<file path="src/rtl/forward_registered_pipe.sv">
// forward_registered_pipe
//   Chain of STAGES forward-registered valid/data slices. Each slice holds
//   valid and payload in flops, so downstream valid/data always come straight
//   from a register. Ready is a combinational chain: an empty slice is always
//   ready, which collapses bubbles even while the sink stalls.
//
//   Parameters: WIDTH  payload width
//               STAGES number of register slices (1..8)
//   Ports:      clk, rst_n            clock, synchronous active-low reset
//               m_valid/m_data/m_ready upstream handshake (block is the sink)
//               s_valid/s_data/s_ready downstream handshake (block is the source)
//               xfer_cnt/stall_cnt    saturating transfer / stall counters,
//                                     present only when FWD_PIPE_STATS_EN is defined
//
//   Note: s_ready -> m_ready is an OR chain STAGES deep by design.

module fwd_pipe_stage #(
  parameter int WIDTH = 8
) (
  input  logic             clk,
  input  logic             rst_n,
  input  logic             in_v,
  input  logic [WIDTH-1:0] in_d,
  input  logic             nxt_r,
  output logic             v,
  output logic [WIDTH-1:0] d,
  output logic             r
);
  logic             v_q, v_d;
  logic [WIDTH-1:0] d_q, d_d;

  always_comb begin
    r   = ~v_q | nxt_r;
    v_d = v_q;
    d_d = d_q;
    if (r) v_d = in_v;
    // payload only loads on a real beat so an idle slice keeps its last value
    if (r && in_v) d_d = in_d;
  end

  always_ff @(posedge clk) begin
    if (!rst_n) begin
      v_q <= 1'b0;
      d_q <= '0;
    end else begin
      v_q <= v_d;
      d_q <= d_d;
    end
  end

  assign v = v_q;
  assign d = d_q;
endmodule

module forward_registered_pipe #(
  parameter int WIDTH  = 8,
  parameter int STAGES = 2
) (
  input  logic             clk,
  input  logic             rst_n,
  input  logic             m_valid,
  input  logic [WIDTH-1:0] m_data,
  output logic             m_ready,
  output logic             s_valid,
  output logic [WIDTH-1:0] s_data,
`ifdef FWD_PIPE_STATS_EN
  output logic [31:0]      xfer_cnt,
  output logic [31:0]      stall_cnt,
`endif
  input  logic             s_ready
);
  logic [STAGES-1:0]            v, r;
  logic [STAGES-1:0][WIDTH-1:0] d;

  for (genvar i = 0; i < STAGES; i++) begin : g_stage
    logic             in_v, nxt_r;
    logic [WIDTH-1:0] in_d;

    if (i == 0) begin : g_first
      assign in_v = m_valid;
      assign in_d = m_data;
    end else begin : g_mid
      assign in_v = v[i-1];
      assign in_d = d[i-1];
    end

    if (i == STAGES-1) begin : g_last
      assign nxt_r = s_ready;
    end else begin : g_inner
      assign nxt_r = r[i+1];
    end

    fwd_pipe_stage #(.WIDTH(WIDTH)) u_stage (
      .clk   (clk),
      .rst_n (rst_n),
      .in_v  (in_v),
      .in_d  (in_d),
      .nxt_r (nxt_r),
      .v     (v[i]),
      .d     (d[i]),
      .r     (r[i])
    );
  end

  assign m_ready = r[0];
  assign s_valid = v[STAGES-1];
  assign s_data  = d[STAGES-1];

`ifdef FWD_PIPE_STATS_EN
  logic [31:0] xfer_cnt_q, xfer_cnt_d;
  logic [31:0] stall_cnt_q, stall_cnt_d;

  // both counters stick at all-ones instead of wrapping
  always_comb begin
    xfer_cnt_d  = xfer_cnt_q;
    stall_cnt_d = stall_cnt_q;
    if (s_valid && s_ready && !(&xfer_cnt_q))   xfer_cnt_d  = xfer_cnt_q + 32'd1;
    if (s_valid && !s_ready && !(&stall_cnt_q)) stall_cnt_d = stall_cnt_q + 32'd1;
  end

  always_ff @(posedge clk) begin
    if (!rst_n) begin
      xfer_cnt_q  <= '0;
      stall_cnt_q <= '0;
    end else begin
      xfer_cnt_q  <= xfer_cnt_d;
      stall_cnt_q <= stall_cnt_d;
    end
  end

  assign xfer_cnt  = xfer_cnt_q;
  assign stall_cnt = stall_cnt_q;
`endif
endmodule

</file>
<file path="config.mk">
export PLATFORM = ihp-sg13g2
export DESIGN_NAME = forward_registered_pipe
export DESIGN_NICKNAME = d
export VERILOG_FILES = /design/src/rtl/forward_registered_pipe.sv
export SDC_FILE = /design/constraint.sdc
export NUM_CORES = 1
export LEC_CHECK = 0
export BUFFER_PORTS_ARGS = -buffer_cell sg13g2_buf_2
export CELL_PAD_IN_SITES_DETAIL_PLACEMENT = 0
export CELL_PAD_IN_SITES_GLOBAL_PLACEMENT = 1
export CORE_AREA = 18 18 81 84
export CTS_CLUSTER_SIZE = 5
export DETAILED_ROUTE_END_ITERATION = 10
export DIE_AREA = 0 0 99 102
export HOLD_SLACK_MARGIN = 0.12
export PLACE_DENSITY_LB_ADDON = 0.1
export SYNTH_ARGS = -nofsm -noshare
export SYNTH_HDL_FRONTEND = slang
export SYNTH_SLANG_ARGS = --single-unit
</file>
<file path="constraint.sdc">
create_clock -name clk -period 0.9 [get_ports clk]
set_input_delay 0.09 -clock clk [delete_from_list [all_inputs] [get_ports clk]]
set_output_delay 0.09 -clock clk [all_outputs]
set_load 0.02 [all_outputs]
</file>
Yosys cells after proc, flatten, opt, wreduce, memory -nomap -nowiden
Index checks and enable logic that the tools add are counted.
- add/sub/neg operators: 0
- reductions and logical operators: 2
- bitwise operators: 4
- mux-type cells: 0
- div/mod/pow operators: 0
- shift-type cells: 0
- order comparisons: 0
- eq/ne operators: 0
- multiply operators: 0
- operator list (operator ; count):
    $logic_and 1x1->1 ; 2
    $not 1->1 ; 2
    $or 1x1->1 ; 2
- word-level logic and storage cells: 10
- output and inout bits: 10
- input port bits: 12
- memories kept: 0
- RAM bits: 0
- register bits after elaboration: 18
- memory bits (read-only): 0
- latch bits: 0

Longest topological paths before layout
Gate-level depths: netlist (run 1).
- word-level depth: 4
- mapped depth: 4
- gate-level depth less buffers: 3

Modules after synthesis
Synthesis (run 1) repeated with hierarchy kept, for this count alone.
- cells, all modules: 86
- area total of the unflattened synthesis: 1585.8 um2
- by module, submodules not included (module ; cells each ; instances ; seq. area each (um2) ; area each (um2)):
    fwd_pipe_stage ; 43 ; 2 ; 440.9 ; 792.9

Least setup slack after synthesis (run 1)
No wires, ideal clock.
- path kind: reg-to-reg
- start: reg g_stage[1].u_stage.v_q
- end: reg g_stage[0].u_stage.d_q[0]
- setup slack: -0.072 ns
- arrival: 0.854 ns
- clock period less this slack: 0.972 ns
- library setup time: 0.118 ns
- cell stages (with the launch flop): 5
- buffers on the path: 1
- cell sequence: dfrbpq_1 nand3b_1 and2_1 buf_8 mux2_1
- word-level cells in the longest chain between the ends: 4
- ends and longest elaborated chain (item ; RTL line ; RTL):
    start: declaration ; 29 ; logic v_q, v_d;
    start signal: assignment ; 46 ; v_q <= v_d;
    $not 1->1 ; 33 ; r = ~v_q | nxt_r;
    $or 1x1->1 (2 in a row) ; 33 ;
    named net m_ready ; 63 ; output logic m_ready,
    $logic_and 1x1->1 ; 38 ; if (r && in_v) d_d = in_d;
    end signal: assignment ; 44 ; d_q <= '0;
    end signal: assignment ; 47 ; d_q <= d_d;
    end: declaration ; 30 ; logic [WIDTH-1:0] d_q, d_d;
The timed path passes the listed nets, and every way through them passes these cells.
A chain may end at the register's enable or synchronous reset.

Final worst setup path (run 1)
- start: in m_valid
- end: reg g_stage[0].u_stage.d_q[3]
- word-level cells in the longest chain between the ends: 1
- ends and longest elaborated chain (item ; RTL line ; RTL):
    start: declaration ; 61 ; input logic m_valid,
    $logic_and 1x1->1 ; 38 ;
Every way passes these cells.

==> results of run 1 <==
repair_timing:
item | CTS | global route
hold buffers | 2 | 0
endpoints found under the setup margin | 0 | 0
hold endpoints to repair | 1 | 0
worst register-to-register path, stage by stage, from the launching register on:
cell and delay (ps):
dfrbpq_1 210, nand3b_1 110, and2_1 210, mux2_1 180
metal layers:
metal,vias to the layer above,part of all wire,track usage
Metal1,368,-,-
Metal2,266,0.50,0.09732
Metal3,4,0.49,0.06466
Metal4,0,0.012,0
Metal5,-,0,0
cell families (layout without fill, tap and decap cells):
kind of cell / Yosys count / in the layout / synth area share
compound gates: 18 / 18 / 0.1063
buf+inv: 8 / 41 / 0.04723
flops: 18 / 18 / 0.5738
mux: 8 / 8 / 0.09445
other cells: 1 / 18 / 0.004723
simple gates: 28 / 28 / 0.1736
through the flow:
step | setup slack, ps | util | setup TNS (ps)
final | 23.76 | 0.4846 | 0
after global routing | 4.911 | 0.4846 | 0
after CTS | 22.05 | 0.4846 | 0
after detailed placement | 91.51 | 0.4606 | 0
after global placement | 89.39 | 0.4606 | 0
after floorplan | -8.198 | - | -65.58
where the power goes:
part	total (mW)	switching, mW	internal [mW]
Clock	0.306	0.177	0.129
Sequential	1.13	0.0115	1.12
Combinational	0.121	0.0593	0.0616
Total	1.56	0.248	1.31
how the worst max path moves through the flow:
| stage | end | slack [ps] | from | depth (start not counted) |
|---|---|---|---|---|
| after global routing | g_stage[0].u_stage.d[3] | 5 | m_valid | 4 |
| after floorplan | g_stage[0].u_stage.d[0] | -8 | g_stage[1].u_stage.v | 4 |
| after global placement | g_stage[0].u_stage.d[6] | 90 | g_stage[1].u_stage.v | 3 |
| after detailed placement | g_stage[0].u_stage.d[4] | 90 | g_stage[1].u_stage.v | 3 |
| final | g_stage[0].u_stage.d[3] | 20 | m_valid | 4 |
| after CTS | g_stage[0].u_stage.d[3] | 20 | m_valid | 4 |
state kept, by name, summed over array words and instances, names as in the netlist:
register	flops
g_stage.u_stage.d	16
g_stage.u_stage.v	2
cells in the mapped netlist:
master / n
buf_8: 1
mux2_1: 8
nand2b_2: 1
nand3_1: 8
a21oi_1: 9
buf_2: 3
dfrbpq_1: 18
nand3b_1: 1
inv_1: 4
and2_1: 17
o21ai_1: 9
tiehi: 1
nor2b_2: 1
area by class of cell:
cell class              instances  area [um2]  share of cell area
tie cells                      18       130.6             0.06723
clock inverters                 2       10.89            0.005602
repair buffers                 29       268.5              0.1382
clock buffers                   6       52.62             0.02708
inverters                       4       21.77             0.01120
flip-flops and latches         18       883.6              0.4547
multi-input cells              54       575.2              0.2960
==> impl_metrics.ini, run 1 <==
[timing]
min_period_ps = 876.2
slew_violations = 0
worst_pin_slew_ps = 221.8
setup_viol = 0
hold_viol = 0
max-slew-margin-rel = 0.9116
skew_ps = 6.726
drv_fanout = 0
finalCritPeriodShare = 0.9736
fmax_ghz = 1.141
timing.hold.ws_ps = 141.4
rsz0062_at_grt = no

[layout]
drive_above_1_share = 0.2290
nFillCells = 259
final_common_cell = buf_2
most-common-layout-cells = buf_2, tiehi, and2_1, dfrbpq_1
nets = 142
n_antenna_cell = 0
area_growth_pct = 26.45
fin_cells = 131
fin_area_um2 = 1943

[clock_network]
cts-resized-gates = 0
insertion_delay_ps = 200
clock-sinks = 18
clk_pin_slew_ps = 60
cts_buffers = 5
cts_setup_buffers = 0
cts.path.max_buffers = 2
cts_tree = built
cts_htree_levels = 2
root_buffer = buf_2

[worst_setup_path]
crit_chain = dlygate4sd3_1 > buf_2 > and2_1 > mux2_1
critical_path.top_delay_family = buffers and inverters
crit_arrival_ps = 960
rr_worst_depth = 3
cpPeakStageDelay_ps = 350
r2r-end = g_stage[0].u_stage.d[3]
r2r_setup_slack_ps = 80
critical_path_class = in -> reg
path_max_fanout = 8
worst-path-buf-inv = 2
crit_required_ps = 980
start_kind = input pin
cp_slowest_cell = dlygate4sd3_1
end_kind = register
r2r-start = g_stage[0].u_stage.v

[drt]
vias = 638
drc_errors = 0
ant_nets = 0
drt_iter0_drc = 37
drt-metal2-wl_um = 1248
wl_metal4_um = 29
wirelength_um = 2506
wl_metal3_um = 1228
wl_per_cell_um = 19.13
firstDrtPassIters = 4
via_per_inst = 4.870

[worst_hold_path]
hold_path.class = in -> reg
min_to = g_stage[0].u_stage.d[6]
hold_depth = 3
holdCritStartpoint = m_data[6]

[synthesis]
syn_area_um2 = 1537
synth_cell_type_count = 13
yosys_warnings = 1
syn-mean-instance-area_um2 = 18.97
synth_seq_cells = 18
ys_top_cells_by_area = dfrbpq_1, and2_1, mux2_1
postSynthCellCount = 81
ys_seq_area_frac = 0.5738
synth.largest_area_cell = dfrbpq_1
yosysTopAreaCellShare = 0.5738

[power_and_ir_drop]
power_mw = 1.557
max-vdd-ir-drop_uv = 4561
cellLeakagePower_nw = 133.2
p_per_area_nw_per_um2 = 801.0

[floorplan]
die_h_um = 102
initial_core_util = 0.3833
core-area_um2 = 4010
die_w_um = 99
dieArea_um2 = 10100
io_pins = 22
nWellTaps = 0
rows = 17

[global_routing]
grt_pass1_wl_um = 4132
grt_pass1_vias = 699
track_usage = 0.03974
grt_max_degree = 9
antenna_found_initial = 0
overflow = 0

[place]
io_buffers = 21
dp.cells = 121
gp_congestion = 0.4769
place_area_um2 = 1847
hpwl_um = 1929

[status]
status = completed

[run]
cap_violations = 0
Power figures use the tool's default switching activity.
==> run 2, diff against run 1 <==
--- a/config.mk
+++ b/config.mk
@@ -10,5 +10,5 @@
 export CELL_PAD_IN_SITES_GLOBAL_PLACEMENT = 1
 export CORE_AREA = 18 18 81 84
-export CTS_CLUSTER_SIZE = 5
+export CTS_CLUSTER_SIZE = 7
 export DETAILED_ROUTE_END_ITERATION = 10
 export DIE_AREA = 0 0 99 102
==> constraint.sdc (replaced) <==
create_clock -name clk -period 0.9 [get_ports clk]
set_input_delay 0.135 -clock clk [delete_from_list [all_inputs] [get_ports clk]]
set_output_delay 0.135 -clock clk [all_outputs]
set_load 0.02 [all_outputs]
==> impl_metrics.ini, run 2 (synthesis results as in run 1) <==
[global_routing]
grt_pass1_vias = 739
grt_pass1_wl_um = 4132
grt_max_degree = 9
track_usage = 0.03911
antenna_found_initial = 0
overflow = 0

[worst_setup_path]
start_kind = register
cpPeakStageDelay_ps = 210
crit_chain = nand3b_1 > buf_1 > buf_2
crit_required_ps = 760
path_max_fanout = 3
critical_path.top_delay_family = flip-flops
end_kind = output port
cp_slowest_cell = dfrbpq_2
critical_path_class = reg -> out
worst-path-buf-inv = 2
crit_arrival_ps = 710

[layout]
final_common_cell = buf_2
most-common-layout-cells = buf_2, tiehi, and2_1
area_growth_pct = 26.56
nets = 144
drive_above_1_share = 0.2424
n_antenna_cell = 0
largest_reg_flops = 16

[floorplan]
io_pins = 22
nWellTaps = 0
initial_core_util = 0.3833
rows = 17
die_w_um = 99
die_h_um = 102
core-area_um2 = 4010
dieArea_um2 = 10100

[power_and_ir_drop]
clock_power_share = 0.192
combPwrFrac = 0.079
power.share.switching = 0.1626
max-vdd-ir-drop_uv = 3528
switchingPower_mw = 0.2519
power.internal_mw = 1.297
power_mw = 1.549
p_per_area_nw_per_um2 = 796.5
cellLeakagePower_nw = 135.9
p_seq_frac = 0.729

[timing]
fmax_ghz = 1.186
slew_violations = 0
setup_tns_ps = 0
max-slew-margin-rel = 0.9143
rsz0062_at_grt = no
finalCritPeriodShare = 0.9365
worst_pin_slew_ps = 214.9
drv_fanout = 0
hold_viol = 0
setup_viol = 0
min_period_ps = 842.9
skew_ps = 7.547

[drt]
vias = 656
wl_metal3_um = 1297
wl_metal4_um = 14
wl_per_cell_um = 19.36
drc_errors = 0
firstDrtPassIters = 4
via_per_inst = 4.970
drt_iter0_drc = 42
drt-metal2-wl_um = 1243
ant_nets = 0
wirelength_um = 2555

[status]
status = completed

[place]
gp_congestion = 0.4771
hpwl_um = 1891
io_buffers = 21

[clock_network]
insertion_delay_ps = 200
root_buffer = buf_2
cts_htree_levels = 2
clk_pin_slew_ps = 60
clock-sinks = 18
cts.path.max_buffers = 2
cts_buffers = 5
cts_tree = built

[worst_hold_path]
hold_path.class = in -> reg

[run]
cap_violations = 0
[run 2: layer usage]
metal   global-route usage  share of wire  vias up
Metal4                   0         0.0055        0
Metal2             0.08698           0.49      283
Metal3             0.07061           0.51        4
Metal1                   -              -      369
Metal5                   0              0        -
[run 2: worst min-delay path, delay by kind of cell]
kind	cells	cell delay, ps
buf+inv	2	150
compound gates	1	40
[run 2: worst paths after layout]
| check | endpoint | slack, ps | cells past startpoint | startpoint |
|---|---|---|---|---|
| setup / recovery | m_ready | 60 | 3 | g_stage[0].u_stage.v |
| hold / removal | g_stage[0].u_stage.v | 150 | 3 | rst_n |
| setup reg to reg | g_stage[0].u_stage.d[6] | 80 | 3 | g_stage[0].u_stage.v |
| hold reg to reg | g_stage[1].u_stage.d[5] | 310 | 2 | g_stage[0].u_stage.d[5] |
[run 2: per-stage QoR]
stage               cell area [um2]  utilization  cells  worst slack (ps)  hold WS, ps
floorplan                      1662            -     98            -8.198        238.3
global placement               1856       0.4629    122             54.13        289.5
detailed placement             1856       0.4629    122             57.64        292.2
CTS                            1929       0.4810    130             29.25        156.7
global route                   1945       0.4851    132             2.869        159.2
finish                         1945       0.4851    132             57.14        150.9
[run 2: cell type report]
| cell class | instances | area [um2] |
|---|---|---|
| Multi-Input combinational cell | 54 | 575.2 |
| Sequential cell | 18 | 885.4 |
| Clock buffer | 5 | 45.36 |
| Inverter | 4 | 21.77 |
| Tie cell | 18 | 130.6 |
| Fill cell | 250 | 2065 |
| Clock inverter | 2 | 10.89 |
| Timing Repair Buffer | 31 | 275.8 |
[run 2: repair_timing]
item,4_1_cts,5_1_grt
setup buffers,0,2
endpoints found under the setup margin,0,1
hold buffers,1,0
endpoints found under the hold margin,1,0
resized for setup,0,1
[run 2: power groups by stage]
stage                     registers [mW]  logic [mW]  clock network (mW)
after global routing                1.13       0.136               0.345
after CTS                           1.13       0.120               0.306
after detailed placement            1.15       0.116                   0
after floorplan                     1.15      0.0776                   0
final                               1.13       0.122               0.298
after global placement              1.15       0.115                   0
==> run 3, diff against run 2 <==
Settings changed: BUFFER_PORTS_ARGS -buffer_cell sg13g2_buf_2 to -buffer_cell sg13g2_buf_4.
==> impl_metrics.ini, run 3 (synthesis results as in run 1) <==
[worst_setup_path]
crit_arrival_ps = 890
end_kind = register
critical_path_class = in -> reg
path_max_fanout = 8
start_kind = input pin
rr_worst_depth = 3
crit_required_ps = 960

[global_routing]
grt_max_degree = 9
overflow = 0
track_usage = 0.04068
grt_pass1_wl_um = 4320
grt_pass1_vias = 751
antenna_found_initial = 0

[floorplan]
core-area_um2 = 4010
io_pins = 22
nWellTaps = 0
rows = 17
dieArea_um2 = 10100
die_h_um = 102
die_w_um = 99
initial_core_util = 0.3833

[power_and_ir_drop]
power.internal_mw = 1.314
clock_power_share = 0.186
cellLeakagePower_nw = 131.3
combPwrFrac = 0.089
power.share.switching = 0.1568
p_per_area_nw_per_um2 = 751.8
switchingPower_mw = 0.2442
max-vdd-ir-drop_uv = 7561
p_seq_frac = 0.725

[clock_network]
cts_tree = built
root_buffer = buf_2
cts_buffers = 5
insertion_delay_ps = 190
cts_htree_levels = 2
clk_pin_slew_ps = 50
cts_setup_buffers = 0
cts.path.max_buffers = 2
clock-sinks = 18

[timing]
slew_violations = 0
setup_viol = 0
fmax_ghz = 1.202
worst_pin_slew_ps = 222.3
max-slew-margin-rel = 0.9114
skew_ps = 4.744
setup_tns_ps = 0
min_period_ps = 831.8
rsz0062_at_grt = no
timing.hold.ws_ps = 177.4
hold_viol = 0
drv_fanout = 0
finalCritPeriodShare = 0.9243

[layout]
n_antenna_cell = 0
drive_above_1_share = 0.2256
final_common_cell = buf_4
most-common-layout-cells = buf_4, tiehi, and2_1, dfrbpq_1
fin_area_um2 = 2072
nets = 145
largest_reg_flops = 16
area_growth_pct = 34.83

[place]
io_buffers = 21
place_area_um2 = 1983
hpwl_um = 2008
gp_congestion = 0.4775

[worst_hold_path]
hold_path.class = in -> reg
hold_depth = 4

[drt]
wirelength_um = 2527
firstDrtPassIters = 4
ant_nets = 0
drt_iter0_drc = 25
drc_errors = 0
via_per_inst = 4.880
wl_per_cell_um = 19.00
vias = 649

[status]
status = completed

[run]
cap_violations = 0
-- run 3: changes by cell type in the layout (fill, tap and decap cells not counted), sizes merged --
cell / previous run / this run
dlygate4sd3: 1 / 2
-- run 3: per-layer routing --
layer	GRT usage	vias up	wire length (um)
Metal1	-	375	-
Metal4	0	0	2
Metal3	0.07395	2	1204
Metal2	0.08980	272	1320
Metal5	0	-	0
-- run 3: layout make-up --
type	instances	area, um2
Tie cell	18	130.6
Clock inverter	2	10.89
Clock buffer	5	45.36
Sequential cell	18	883.6
Inverter	4	21.77
Fill cell	234	1938
Timing Repair Buffer	32	404.6
Multi-Input combinational cell	54	575.2
-- run 3: per-stage QoR --
step	utilization	setup WS, ps	instances	total power [mW]
finish	0.5167	68.15	133	1.558
global route	0.5167	4.537	133	1.623
CTS	0.5167	59.07	133	1.566
detailed placement	0.4946	47.84	124	1.280
global placement	0.4946	59.14	124	1.278
floorplan	-	-8.198	98	1.227
-- run 3: repair_timing --
action                                  CTS  global route
hold endpoints to repair                  2             0
hold buffers                              2             0
endpoints found under the setup margin    0             0
gates resized for setup                   0             0
-- run 3: power groups by stage --
stage,clock [mW],combinational [mW],sequential [mW]
after floorplan,0,0.0776,1.15
after global placement,0,0.132,1.15
after detailed placement,0,0.133,1.15
after CTS,0.297,0.139,1.13
after global routing,0.340,0.154,1.13
final,0.290,0.139,1.13
-- run 3: critical path, stage by stage --
cell	delay [ps]
dlygate4sd3_1	350
buf_4	110
inv_1	50
buf_1	140
a21oi_1	110
-- run 3: path summary, 6_finish.rpt --
| check | startpoint | end | slack, ps |
|---|---|---|---|
| worst max register to register | g_stage[1].u_stage.v | g_stage[0].u_stage.d[3] | 80 |
| worst min-delay path | s_ready | g_stage[1].u_stage.v | 180 |
| worst min register to register | g_stage[0].u_stage.d[3] | g_stage[1].u_stage.d[3] | 310 |
| worst max-delay path | rst_n | g_stage[1].u_stage.d[0] | 70 |
